<file path="config.mk">
export PLATFORM = asap7
export DESIGN_NAME = count_sequencer
export DESIGN_NICKNAME = d
export VERILOG_FILES = /design/src/rtl/count_sequencer.sv
export SDC_FILE = /design/constraint.sdc
export NUM_CORES = 1
export LEC_CHECK = 0
export ABC_AREA = 1
export BUFFER_PORTS_ARGS = -buffer_cell BUFx2_ASAP7_75t_R
export CORE_AREA = 0.8 0.8 4.9 5.1
export CORNER = BC
export CTS_BUF_LIST = BUFx4_ASAP7_75t_R
export DETAILED_ROUTE_END_ITERATION = 8
export DIE_AREA = 0 0 5.7 5.9
export GPL_TIMING_DRIVEN = 1
export PLACE_DENSITY = 0.72
export SETUP_SLACK_MARGIN = 15.0
export SLEW_MARGIN = 20
export SYNTH_ARGS = -nofsm -noshare
export SYNTH_HDL_FRONTEND = slang
export SYNTH_SLANG_ARGS = --single-unit
export TNS_END_PERCENT = 10
</file>
<file path="constraint.sdc">
# times in ps, capacitances in fF
create_clock -name clock -period 130 [get_ports clock]
set_input_delay 13 -clock clock [delete_from_list [all_inputs] [get_ports clock]]
set_output_delay 13 -clock clock [all_outputs]
set_load 10 [all_outputs]
</file>
<file path="src/rtl/count_sequencer.sv">
// ============================================================================
// Module   : count_sequencer
// Brief    : Drives direction/enable for an external up/down counter so that
//            it runs from its current value to a target, optionally ping-ponging
//            between the two endpoints. Ping-pong is built with
//            COUNT_SEQ_PINGPONG_EN.
// Revision : 1.0 - initial release
// ============================================================================
`default_nettype none

module count_sequencer #(
    parameter int WIDTH = 4
) (
    input  logic             clock,
    input  logic             reset,
    input  logic             start,
    input  logic             abort,
    input  logic             dir_req,
    input  logic [WIDTH-1:0] target,
    input  logic [2:0]       laps,
    input  logic             pingpong,
    input  logic [WIDTH-1:0] count,
    output logic             Y,
    output logic             cnt_en,
    output logic             busy,
    output logic             done,
    output logic [2:0]       lap_cnt
);

    typedef enum logic [1:0] {
        S_IDLE = 2'd0,
        S_RUN  = 2'd1,
        S_TURN = 2'd2,
        S_DONE = 2'd3
    } state_t;

    state_t           r_state;
    state_t           w_next;
    logic             r_y;
    logic [WIDTH-1:0] r_tgt;
    logic             w_at_tgt;
    logic             w_accept;
    logic             w_turn_exit;
    logic             w_more;

    assign w_at_tgt    = (count == r_tgt);
    assign w_accept    = (r_state == S_IDLE) && start && !abort;
    assign w_turn_exit = (r_state == S_TURN) && !abort;

`ifdef COUNT_SEQ_PINGPONG_EN
    logic [WIDTH-1:0] r_origin;
    logic [2:0]       r_laps_left;
    logic             r_pp;
    logic [2:0]       r_lap_cnt;

    assign w_more  = r_pp && (r_laps_left != 3'd0);
    assign lap_cnt = r_lap_cnt;

    // Each reversal swaps the endpoints, so the next leg returns to where the last began.
    always_ff @(posedge clock) begin
        if (!reset) begin
            r_origin    <= '0;
            r_laps_left <= 3'd0;
            r_pp        <= 1'b0;
            r_lap_cnt   <= 3'd0;
        end else if (w_accept) begin
            r_origin    <= count;
            r_laps_left <= laps;
            r_pp        <= pingpong;
            r_lap_cnt   <= 3'd0;
        end else if (w_turn_exit) begin
            r_origin    <= r_tgt;
            r_laps_left <= r_laps_left - 3'd1;
            r_lap_cnt   <= r_lap_cnt + 3'd1;
        end
    end
`else
    logic w_unused_cfg;

    assign w_unused_cfg = ^{pingpong, laps};
    assign w_more       = 1'b0;
    assign lap_cnt      = 3'd0;
`endif

    always_comb begin
        w_next = r_state;
        if (abort) begin
            w_next = S_IDLE;
        end else begin
            case (r_state)
                S_IDLE: if (start) w_next = S_RUN;
                S_RUN:  if (w_at_tgt) w_next = w_more ? S_TURN : S_DONE;
                S_TURN: w_next = S_RUN;
                S_DONE: w_next = S_IDLE;
                default: w_next = S_IDLE;
            endcase
        end
    end

    always_ff @(posedge clock) begin
        if (!reset) begin
            r_state <= S_IDLE;
            r_y     <= 1'b0;
            r_tgt   <= '0;
        end else begin
            r_state <= w_next;
            if (w_accept) begin
                r_tgt <= target;
                r_y   <= dir_req;
            end else if (w_turn_exit) begin
                r_y   <= ~r_y;
`ifdef COUNT_SEQ_PINGPONG_EN
                r_tgt <= r_origin;
`endif
            end
        end
    end

    // Gated by reset so the counter cannot move before the state register settles.
    assign cnt_en = reset && (r_state == S_RUN) && !w_at_tgt;
    assign busy   = (r_state == S_RUN) || (r_state == S_TURN);
    assign done   = (r_state == S_DONE);
    assign Y      = r_y;

endmodule

`default_nettype wire

</file>
Yosys cells after proc, flatten, opt, wreduce, memory -nomap -nowiden
Cells that the tools add are included.
Widths: inputs -> output; s select.
{"block": "totals", "reg_bits": 7, "in_bits": 17, "output_inout_bits": 7, "elab_cells": 28}
{"block": "classes", "n_eq_ne": 6, "mux": 5, "bitwise_logic": 2, "reduce_logical": 12}
{"operator": "$pmux 2 s4", "n": 1}
{"operator": "$logic_and 1x1->1", "n": 5}
{"operator": "$eq 2x2->1 const B", "n": 2}
{"operator": "$eq 4x4->1", "n": 1}
{"operator": "$mux 2", "n": 2}
{"operator": "$ne 2x2->1 const B", "n": 2}
{"operator": "$eq 2x1->1 const B", "n": 1}
{"operator": "$logic_not 1->1", "n": 2}
{"operator": "$logic_not 2->1", "n": 1}
{"operator": "$mux 1", "n": 2}
{"operator": "$not 1->1", "n": 2}
{"operator": "$reduce_and 2->1", "n": 1}
{"operator": "$reduce_bool 2->1", "n": 1}
{"operator": "$reduce_or 2->1", "n": 1}
{"operator": "$logic_or 1x1->1", "n": 1}

Longest topological paths before layout
Gate-level depths: netlist (run 1).
{"block": "logic_depth", "word_depth": 4, "depth_mapped": 5}

Worst setup path after synthesis (run 1)
Ideal clock, no wire load.
{"block": "synth_path", "kind": "register -> register", "startpoint": "register r_state[0]", "endpoint": "register r_state[0]", "setup_ps": 10.1, "t_arrival_ps": 125.0, "required_time_ps": 119.9, "slack_ps": -5.1, "stages_incl_launch_ff": 4, "n_path_buf": 0, "synth_period_minus_slack_ps": 135.1, "cell_sequence": "DFFHQNx1 -> NOR2x1 -> INVx1 -> OA211x2"}
{"block": "synth_between", "elab_cells_between_ends": 8, "cone_classes": "eq/ne: 5; mux: 1; reduce/logical: 2"}
{"element": "from (decl)", "line_no": "37", "source": "state_t r_state;"}
{"element": "from (signal assigned)", "line_no": "106", "source": "r_state <= w_next;"}
{"element": "$eq 2x2->1"}
{"element": "via done", "line_no": "26", "source": "output logic done,"}
{"element": "$pmux 2 s4", "line_no": "90", "source": "case (r_state)"}
The timed path passes the listed nets, and every way through them passes these cells.
A chain may end at the register's enable or synchronous reset.

Worst setup path after layout (run 1)
{"block": "layout_path", "startpoint": "register r_tgt[2]", "endpoint": "output port cnt_en"}
{"block": "layout_between", "elab_chain_cells": 3}
{"element": "from (decl)", "line_no": "40", "source": "logic [WIDTH-1:0] r_tgt;"}
{"element": "from (signal assigned)", "line_no": "108", "source": "r_tgt <= target;"}
{"element": "$eq 4x4->1", "line_no": "46", "source": "assign w_at_tgt = (count == r_tgt);"}
{"element": "$logic_not 1->1", "line_no": "120", "source": "assign cnt_en = reset && (r_state == S_RUN) && !w_at_tgt;"}
{"element": "$logic_and 1x1->1", "line_no": "120"}
{"element": "to (decl)", "line_no": "24", "source": "output logic cnt_en,"}
Every way passes these cells.

==> summary.md, run 1 <==
| Metric | Value |
|---|---|
| DRC viols | `0` |
| Sink Count | `7` |
| Initial core utilization | `39.6%` |
| Largest stage delay on the critical path | `40 ps` |
| CP Max Fanout | `2` |
| Reg2reg start | `r_state[1]$_SDFFE_PP0P_` |
| Post-DP HPWL | `98.4 um` |
| Final ANT Viol Nets | `0` |
| Static Leak | `0.00725 uW` |
| Nets@finish | `106` |
| Area grow syn2layout | `64.3%` |
| Port Buffers | `16` |
| Register area | `2.07 um2` |
| Vias | `527` |
| CTS clock-pin slew for the worst setup and hold paths | `10 ps` |
| CP Launch Type | `flop` |
| Failing checks | `setup timing` |
| Yosys Warn Count | `1` |
| Cell Rows | `15` |
| DRT Wirelength | `117 um` |
| Clock latency on the worst-skew pair | `34 ps` |
| Slew Limit Fails | `0` |
| Final period util | `122%` |
| # diodes | `0` |
| Fmax achieved | `6300 MHz` |
| RSZ-0062 raised after global routing | `yes` |
| Syn Area/Cell | `0.125 um2` |
| Final critical-path required period | `159 ps` |
| Die width | `5.70 um` |
| Setup WS pre-CTS | `-0.0282 ps` |
| CP delay by family, top | `flip-flops` |
| DRT M2 WL | `44 um` |
| Worst-path cell chain | `XOR2x2 > NAND2x2 > OA21x2 > BUFx6f` |
| CP bufs+invs | `1` |
| Area of the multi-input gates | `3.92 um2` |
| Hold slack | `2.59 ps` |
| Total track usage | `5.12%` |
| Number of top-level pins | `24` |
| Worst min path class | `in2reg` |
| Worst Skew | `0.711 ps` |
| Yosys cell types | `19` |
| Yosys reg bits | `7` |
| Hold-critical path depth | `2` |
| H-Tree Level Count | `1` |
| R2r setup slk | `-18 ps` |
| Average wire per standard cell | `0.992 um` |
| Measured slew at the worst slew-check pin | `44.8 ps` |
| GPL Wtd Cong | `0.459` |
| Fill cell count | `95` |
| Longest Clk Path Bufs | `2` |
| Required time worst endpoint | `117 ps` |
| Layout cell share with drive strength beyond 1 | `60.2%` |
| Vias in the first global route | `612` |
| Die Ht | `5.90 um` |
| CP Capture Type | `primary output` |
| Die Area | `33.6 um2` |
| Post-synthesis sequential area ratio | `31.4%` |
| R2R Path End | `r_tgt[1]$_SDFFE_PN0P_` |
| Largest net degree at the start of global routing | `11` |
| Routed length on M4 | `9 um` |
| Share of Yosys cell area claimed by the top area cell type | `31.4%` |
| CTS Buf Count | `3` |
| Worst Reg2Reg Path Length in Cells | `6` |
| CTS root buf | `BUFx4` |
| Routed wl M3 | `55 um` |
| Worst Hold End | `r_state[0]$_SDFFE_PP0P_` |
| Setup CP Type | `reg2out` |
| CTS tree | `done` |
| Critical Path Slowest Stage Cell | `DFFHQNx1` |
| Worst vdd ir | `5.66 mV` |
| Power density cells | `25800 nW/um2` |
| Cell taking the most area after synthesis | `DFFHQNx1` |
| Rel. slew slack | `86.0%` |
| CP arrival | `146 ps` |
| Mapped Cells | `52` |
| Final setup margin | `-28.6 ps` |
| Finish-stage setup viols | `8` |
| DRT Pass-1 Iters | `2` |
| DR vias/cell | `4.47` |
| Core Box Area | `16.4 um2` |
| Grt ovf | `0` |
| Status | `complete, but fails checks` |
| Drt initial violations | `16` |
| First-pass GRT wire length | `215 um` |
| Maxcap violations | `0` |
| Post-synthesis cell area | `6.50 um2` |
| Worst Min Path Start | `start` |
| Synth top area cells | `DFFHQNx1 31%, OAI21x1 11%, XOR2x2 9.9%, AOI21x1 9.0%, NAND2x1 6.7%` |
| Hold Vio Cnt, Final | `0` |
[power breakdown]
part | total (uW) | internal (uW) | switching, uW | leakage (uW)
registers | 91.3 | 87.7 | 3.64 | 0.00123
logic | 79.9 | 38.2 | 41.6 | 0.00572
clock network | 105 | 72.8 | 32.1 | 0.000304
total | 276 | 199 | 77.4 | 0.00725
[cells in the mapped netlist]
library cell,number
XOR2x2,4
BUFx3,1
NOR2x1,4
NAND3x1,1
NAND2x1,5
AND2x2,1
OA211x2,1
OAI21x1,6
AND3x1,1
NAND2x2,1
AND2x4,1
AOI21x1,5
OR2x2,1
TIELOx1,1
BUFx2,3
INVx1,7
NOR3x1,1
DFFHQNx1,7
OA21x2,1
[cell type report]
class	instances	share of cell area [%]
clock buffer	4	3.82
tie	3	1.23
timing repair buffer	34	27.7
multi-input combinational	33	36.7
tap	30	8.19
inverter	7	3.00
sequential	7	19.4
[sequential cells by signal (all words and copies together), names as in the netlist]
| name | cells |
|---|---|
| Y | 1 |
| r_state | 2 |
| r_tgt | 4 |
[timing repair]
action	in CTS	in global routing
setup endpoints to repair	10	11
setup buffers	3	0
pin swaps	1	0
hold buffers	5	0
endpoints found under the hold margin	5	0
gates cloned	0	0
resized for setup	13	0
[placed cells by master, fill, tap and decap left out, types with 4 or more instances in the layout]
cell type / netlist / final
BUFx2: 3 / 17
BUFx3: 1 / 12
INVx1: 7 / 6
OAI21x1: 6 / 6
DFFHQNx1: 7 / 5
AOI21x1: 5 / 5
XOR2x2: 4 / 4
NAND2x1: 5 / 4
BUFx4: 0 / 4
[cells by family after synthesis]
kind of cell | synth area share, %
xor gates and xnor gates | 9.87
and+or+nand+nor | 25.6
buffers and inverters | 9.42
DFF | 31.4
AOI/OAI and AO/OA | 23.1
other | 0.673
[worst max-delay path by stage]
stage | from | endpoint | slack, ps | cells after the start
after floorplan | r_state[0]$_SDFFE_PP0P_ | Y$_SDFFE_PN0P_ | 3 | 4
after global placement | r_tgt[2]$_SDFFE_PN0P_ | cnt_en | 0.9 | 4
after detailed placement | r_tgt[2]$_SDFFE_PN0P_ | cnt_en | -0.03 | 4
after CTS | r_tgt[2]$_SDFFE_PN0P_ | cnt_en | -29 | 4
after global routing | r_tgt[2]$_SDFFE_PN0P_ | cnt_en | -33 | 4
final | r_tgt[2]$_SDFFE_PN0P_ | cnt_en | -29 | 4
[per-stage QoR]
stage          TNS [ps]  utilization [%]  total power [uW]  std cells  instance area [um2]
2_1_floorplan         0                -               144         54                 6.69
3_3_place_gp          0             56.7               164        106                 9.30
3_5_place_dp    -0.0282             56.7               165        106                 9.30
4_1_cts            -157             65.2               277        118                 10.7
5_1_grt            -196             65.2               284        118                 10.7
6_report           -164             65.2               276        118                 10.7
[routing by layer]
| layer | vias to the layer above | share of wire [%] | GRT usage [%] |
|---|---|---|---|
| M1 | 229 | - | - |
| M2 | 256 | 38 | 9.11 |
| M3 | 28 | 47 | 10.3 |
| M4 | 12 | 7.7 | 2.09 |
| M6 | 0 | 0 | 0 |
| M7 | - | 0 | 0 |
| M5 | 2 | 6.0 | 3.81 |
Power figures use the tool's default switching activity.
==> run 2, diff against run 1 <==
==> constraint.sdc (replaced) <==
# times in ps, capacitances in fF
create_clock -name clock -period 130 [get_ports clock]
set_input_delay 13 -clock clock [delete_from_list [all_inputs] [get_ports clock]]
set_output_delay 13 -clock clock [all_outputs]
set_load 2 [all_outputs]
==> run 2 against run 1 <==
- the flow still finishes with violations (setup timing)
- largest power group unchanged
- final area decreased by 3.3%
- die area did not move
- first-iteration DRC count fell by 94%
- sequential power barely moved
- via count increased by 1.9%
- maximum frequency grew 2.0%
- largest cell class unchanged
==> summary.md, run 2 (same netlist as run 1, synthesis figures left out) <==
| Metric | Value |
|---|---|
| DR vias/cell | `4.55` |
| Post-DP HPWL | `88.1 um` |
| Worst Hold End | `r_state[0]$_SDFFE_PP0P_` |
| Final setup margin | `-25.5 ps` |
| Cell Rows | `15` |
| Reg2reg start | `r_state[1]$_SDFFE_PP0P_` |
| Worst Min Path Start | `start` |
| Area after DPL | `8.60 um2` |
| Post-route cell area | `10.3 um2` |
| Port Buffers | `16` |
| Static Leak | `0.00686 uW` |
| Worst-path cell chain | `BUFx3 > AND3x1 > OA21x2 > BUFx3` |
| Logic gate share of total power | `25.3%` |
| Largest net degree at the start of global routing | `10` |
| Grt ovf | `0` |
| Worst Skew | `1.11 ps` |
| Failing checks | `setup timing` |
| Cell internal pwr | `196 uW` |
| CP Launch Type | `flop` |
| CP startpoint | `r_state[1]$_SDFFE_PP0P_` |
| Switching share of power | `24.6%` |
| Die Ht | `5.90 um` |
| CTS root buf | `BUFx4` |
| Layout cell share with drive strength beyond 1 | `56.8%` |
| CTS Buf Count | `3` |
| Worst min path class | `in2reg` |
| CTS clock-pin slew for the worst setup and hold paths | `10 ps` |
| Required time worst endpoint | `117 ps` |
| CP bufs+invs | `2` |
| # diodes | `0` |
| Fmax achieved | `6430 MHz` |
| Status | `complete, but fails checks` |
| RSZ-0062 raised after global routing | `yes` |
| Clock Power Share | `39.7%` |
| Number of top-level pins | `24` |
| Largest stage delay on the critical path | `45 ps` |
| CP Max Fanout | `4` |
| H-Tree Level Count | `1` |
| Die Area | `33.6 um2` |
| Clock latency on the worst-skew pair | `35 ps` |
| Finish-stage setup viols | `4` |
| Sink Count | `7` |
| Area grow syn2layout | `59.0%` |
| Hold-critical path depth | `2` |
| GPL Wtd Cong | `0.458` |
| Sw Pwr | `64.2 uW` |
| Sequential power share | `34.9%` |
| Die width | `5.70 um` |
| Commonest non-fill, non-tap cell in the layout | `BUFx2` |
| CTS tree | `done` |
| Setup CP Type | `reg2out` |
| Initial core utilization | `39.6%` |
| Vias | `537` |
| Total track usage | `5.01%` |
| Fin Setup TNS | `-65.5 ps` |
| Worst vdd ir | `8.22 mV` |
| Most frequent cell on the critical path | `BUFx3` |
| Slew Limit Fails | `0` |
| Max FFs per register | `4` |
| Core Box Area | `16.4 um2` |
| DRT Wirelength | `111 um` |
| Drt initial violations | `1` |
| Worst Reg2Reg Path Length in Cells | `5` |
| Nets@finish | `106` |
| Highest-count cells in the layout ignoring fill and taps | `19 x BUFx2, 15 x BUFx3, 7 x INVx1, 6 x DFFHQNx1, 6 x OAI21x1` |
| Final ANT Viol Nets | `0` |
| CP delay by family, top | `flip-flops` |
| Average wire per standard cell | `0.941 um` |
| Vias in the first global route | `585` |
| Longest Clk Path Bufs | `2` |
| CP Capture Type | `primary output` |
| Largest Register | `r_tgt` |
| Hold Vio Cnt, Final | `0` |
| DRC viols | `0` |
| Power density cells | `25200 nW/um2` |
| Fill cell count | `105` |
| Maxcap violations | `0` |
| R2r setup slk | `-0.9 ps` |
| DRT Pass-1 Iters | `2` |
| Critical Path Slowest Stage Cell | `DFFHQNx1` |
| Final critical-path required period | `156 ps` |
| CP arrival | `143 ps` |
| Rel. slew slack | `87.6%` |
| Final period util | `120%` |
| First-pass GRT wire length | `210 um` |
| R2R Path End | `r_tgt[1]$_SDFFE_PN0P_` |
| Measured slew at the worst slew-check pin | `39.6 ps` |
-- run 2: cell types whose count changed in the layout (fill, tap and decap cells not counted), moves of 2 or more --
cell,before,now
BUFx4f,2,0
BUFx6f,3,0
BUFx3,12,15
BUFx2,17,19
-- run 2: worst reg2reg max path: cells and delay by family (launching register included) --
kind	cells	stage delay, ps
flops	1	45
buf+inv	2	39
simple gates	2	29
compound gates	1	8
-- run 2: power groups by stage --
stage	Clock, uW	Sequential (uW)	Combinational, uW
after CTS	104	91.1	66.1
final	104	91.1	66.0
after floorplan	0	94.1	38.4
after detailed placement	0	94.2	51.4
after global placement	0	94.1	51.1
after global routing	110	91.3	69.5
-- run 2: per-layer routing --
metal / part of all wire (%) / wire (um) / global-route usage [%] / vias up
M7: 0 / 0 / 0 / -
M6: 0 / 0 / 0 / 0
M5: 7.2 / 8 / 2.89 / 0
M4: 7.2 / 8 / 3.08 / 15
M3: 46 / 51 / 9.17 / 31
M2: 39 / 43 / 9.61 / 262
M1: - / - / - / 229
-- run 2: cell type report --
type | count | area, um2 | area share (%)
tie cells | 3 | 0.131 | 1.27
repair buffers | 34 | 2.70 | 26.1
clock buffers | 4 | 0.408 | 3.95
flip-flops and latches | 7 | 2.06 | 19.9
well taps | 30 | 0.875 | 8.46
multi-input cells | 33 | 3.86 | 37.4
inverters | 7 | 0.306 | 2.96
-- run 2: how the worst max path moves through the flow --
stage                             to  slack [ps]  cells past startpoint
2_1_floorplan         Y$_SDFFE_PN0P_           5                      4
3_3_place_gp   r_tgt[1]$_SDFFE_PN0P_           6                      4
3_5_place_dp   r_tgt[1]$_SDFFE_PN0P_           6                      4
4_1_cts                       cnt_en         -25                      4
5_1_grt                       cnt_en         -30                      4
6_report                      cnt_en         -26                      4
-- run 2: repair_timing --
action,4_1_cts,5_1_grt
hold buffers,6,0
setup endpoints to repair,9,10
pin swaps,7,3
hold endpoints to repair,5,0
gates resized for setup,4,0
setup buffers,9,0
-- run 2: per-stage QoR --
stage	worst slack (ps)	cells	hold WS [ps]	utilization [%]	power, uW
2_1_floorplan	5.50	54	15.5	-	132
3_3_place_gp	5.74	99	28.8	52.4	145
3_5_place_dp	5.70	99	29.0	52.4	146
4_1_cts	-24.5	118	2.60	63.0	261
5_1_grt	-29.7	118	2.29	63.0	270
6_report	-25.5	118	2.30	63.0	261
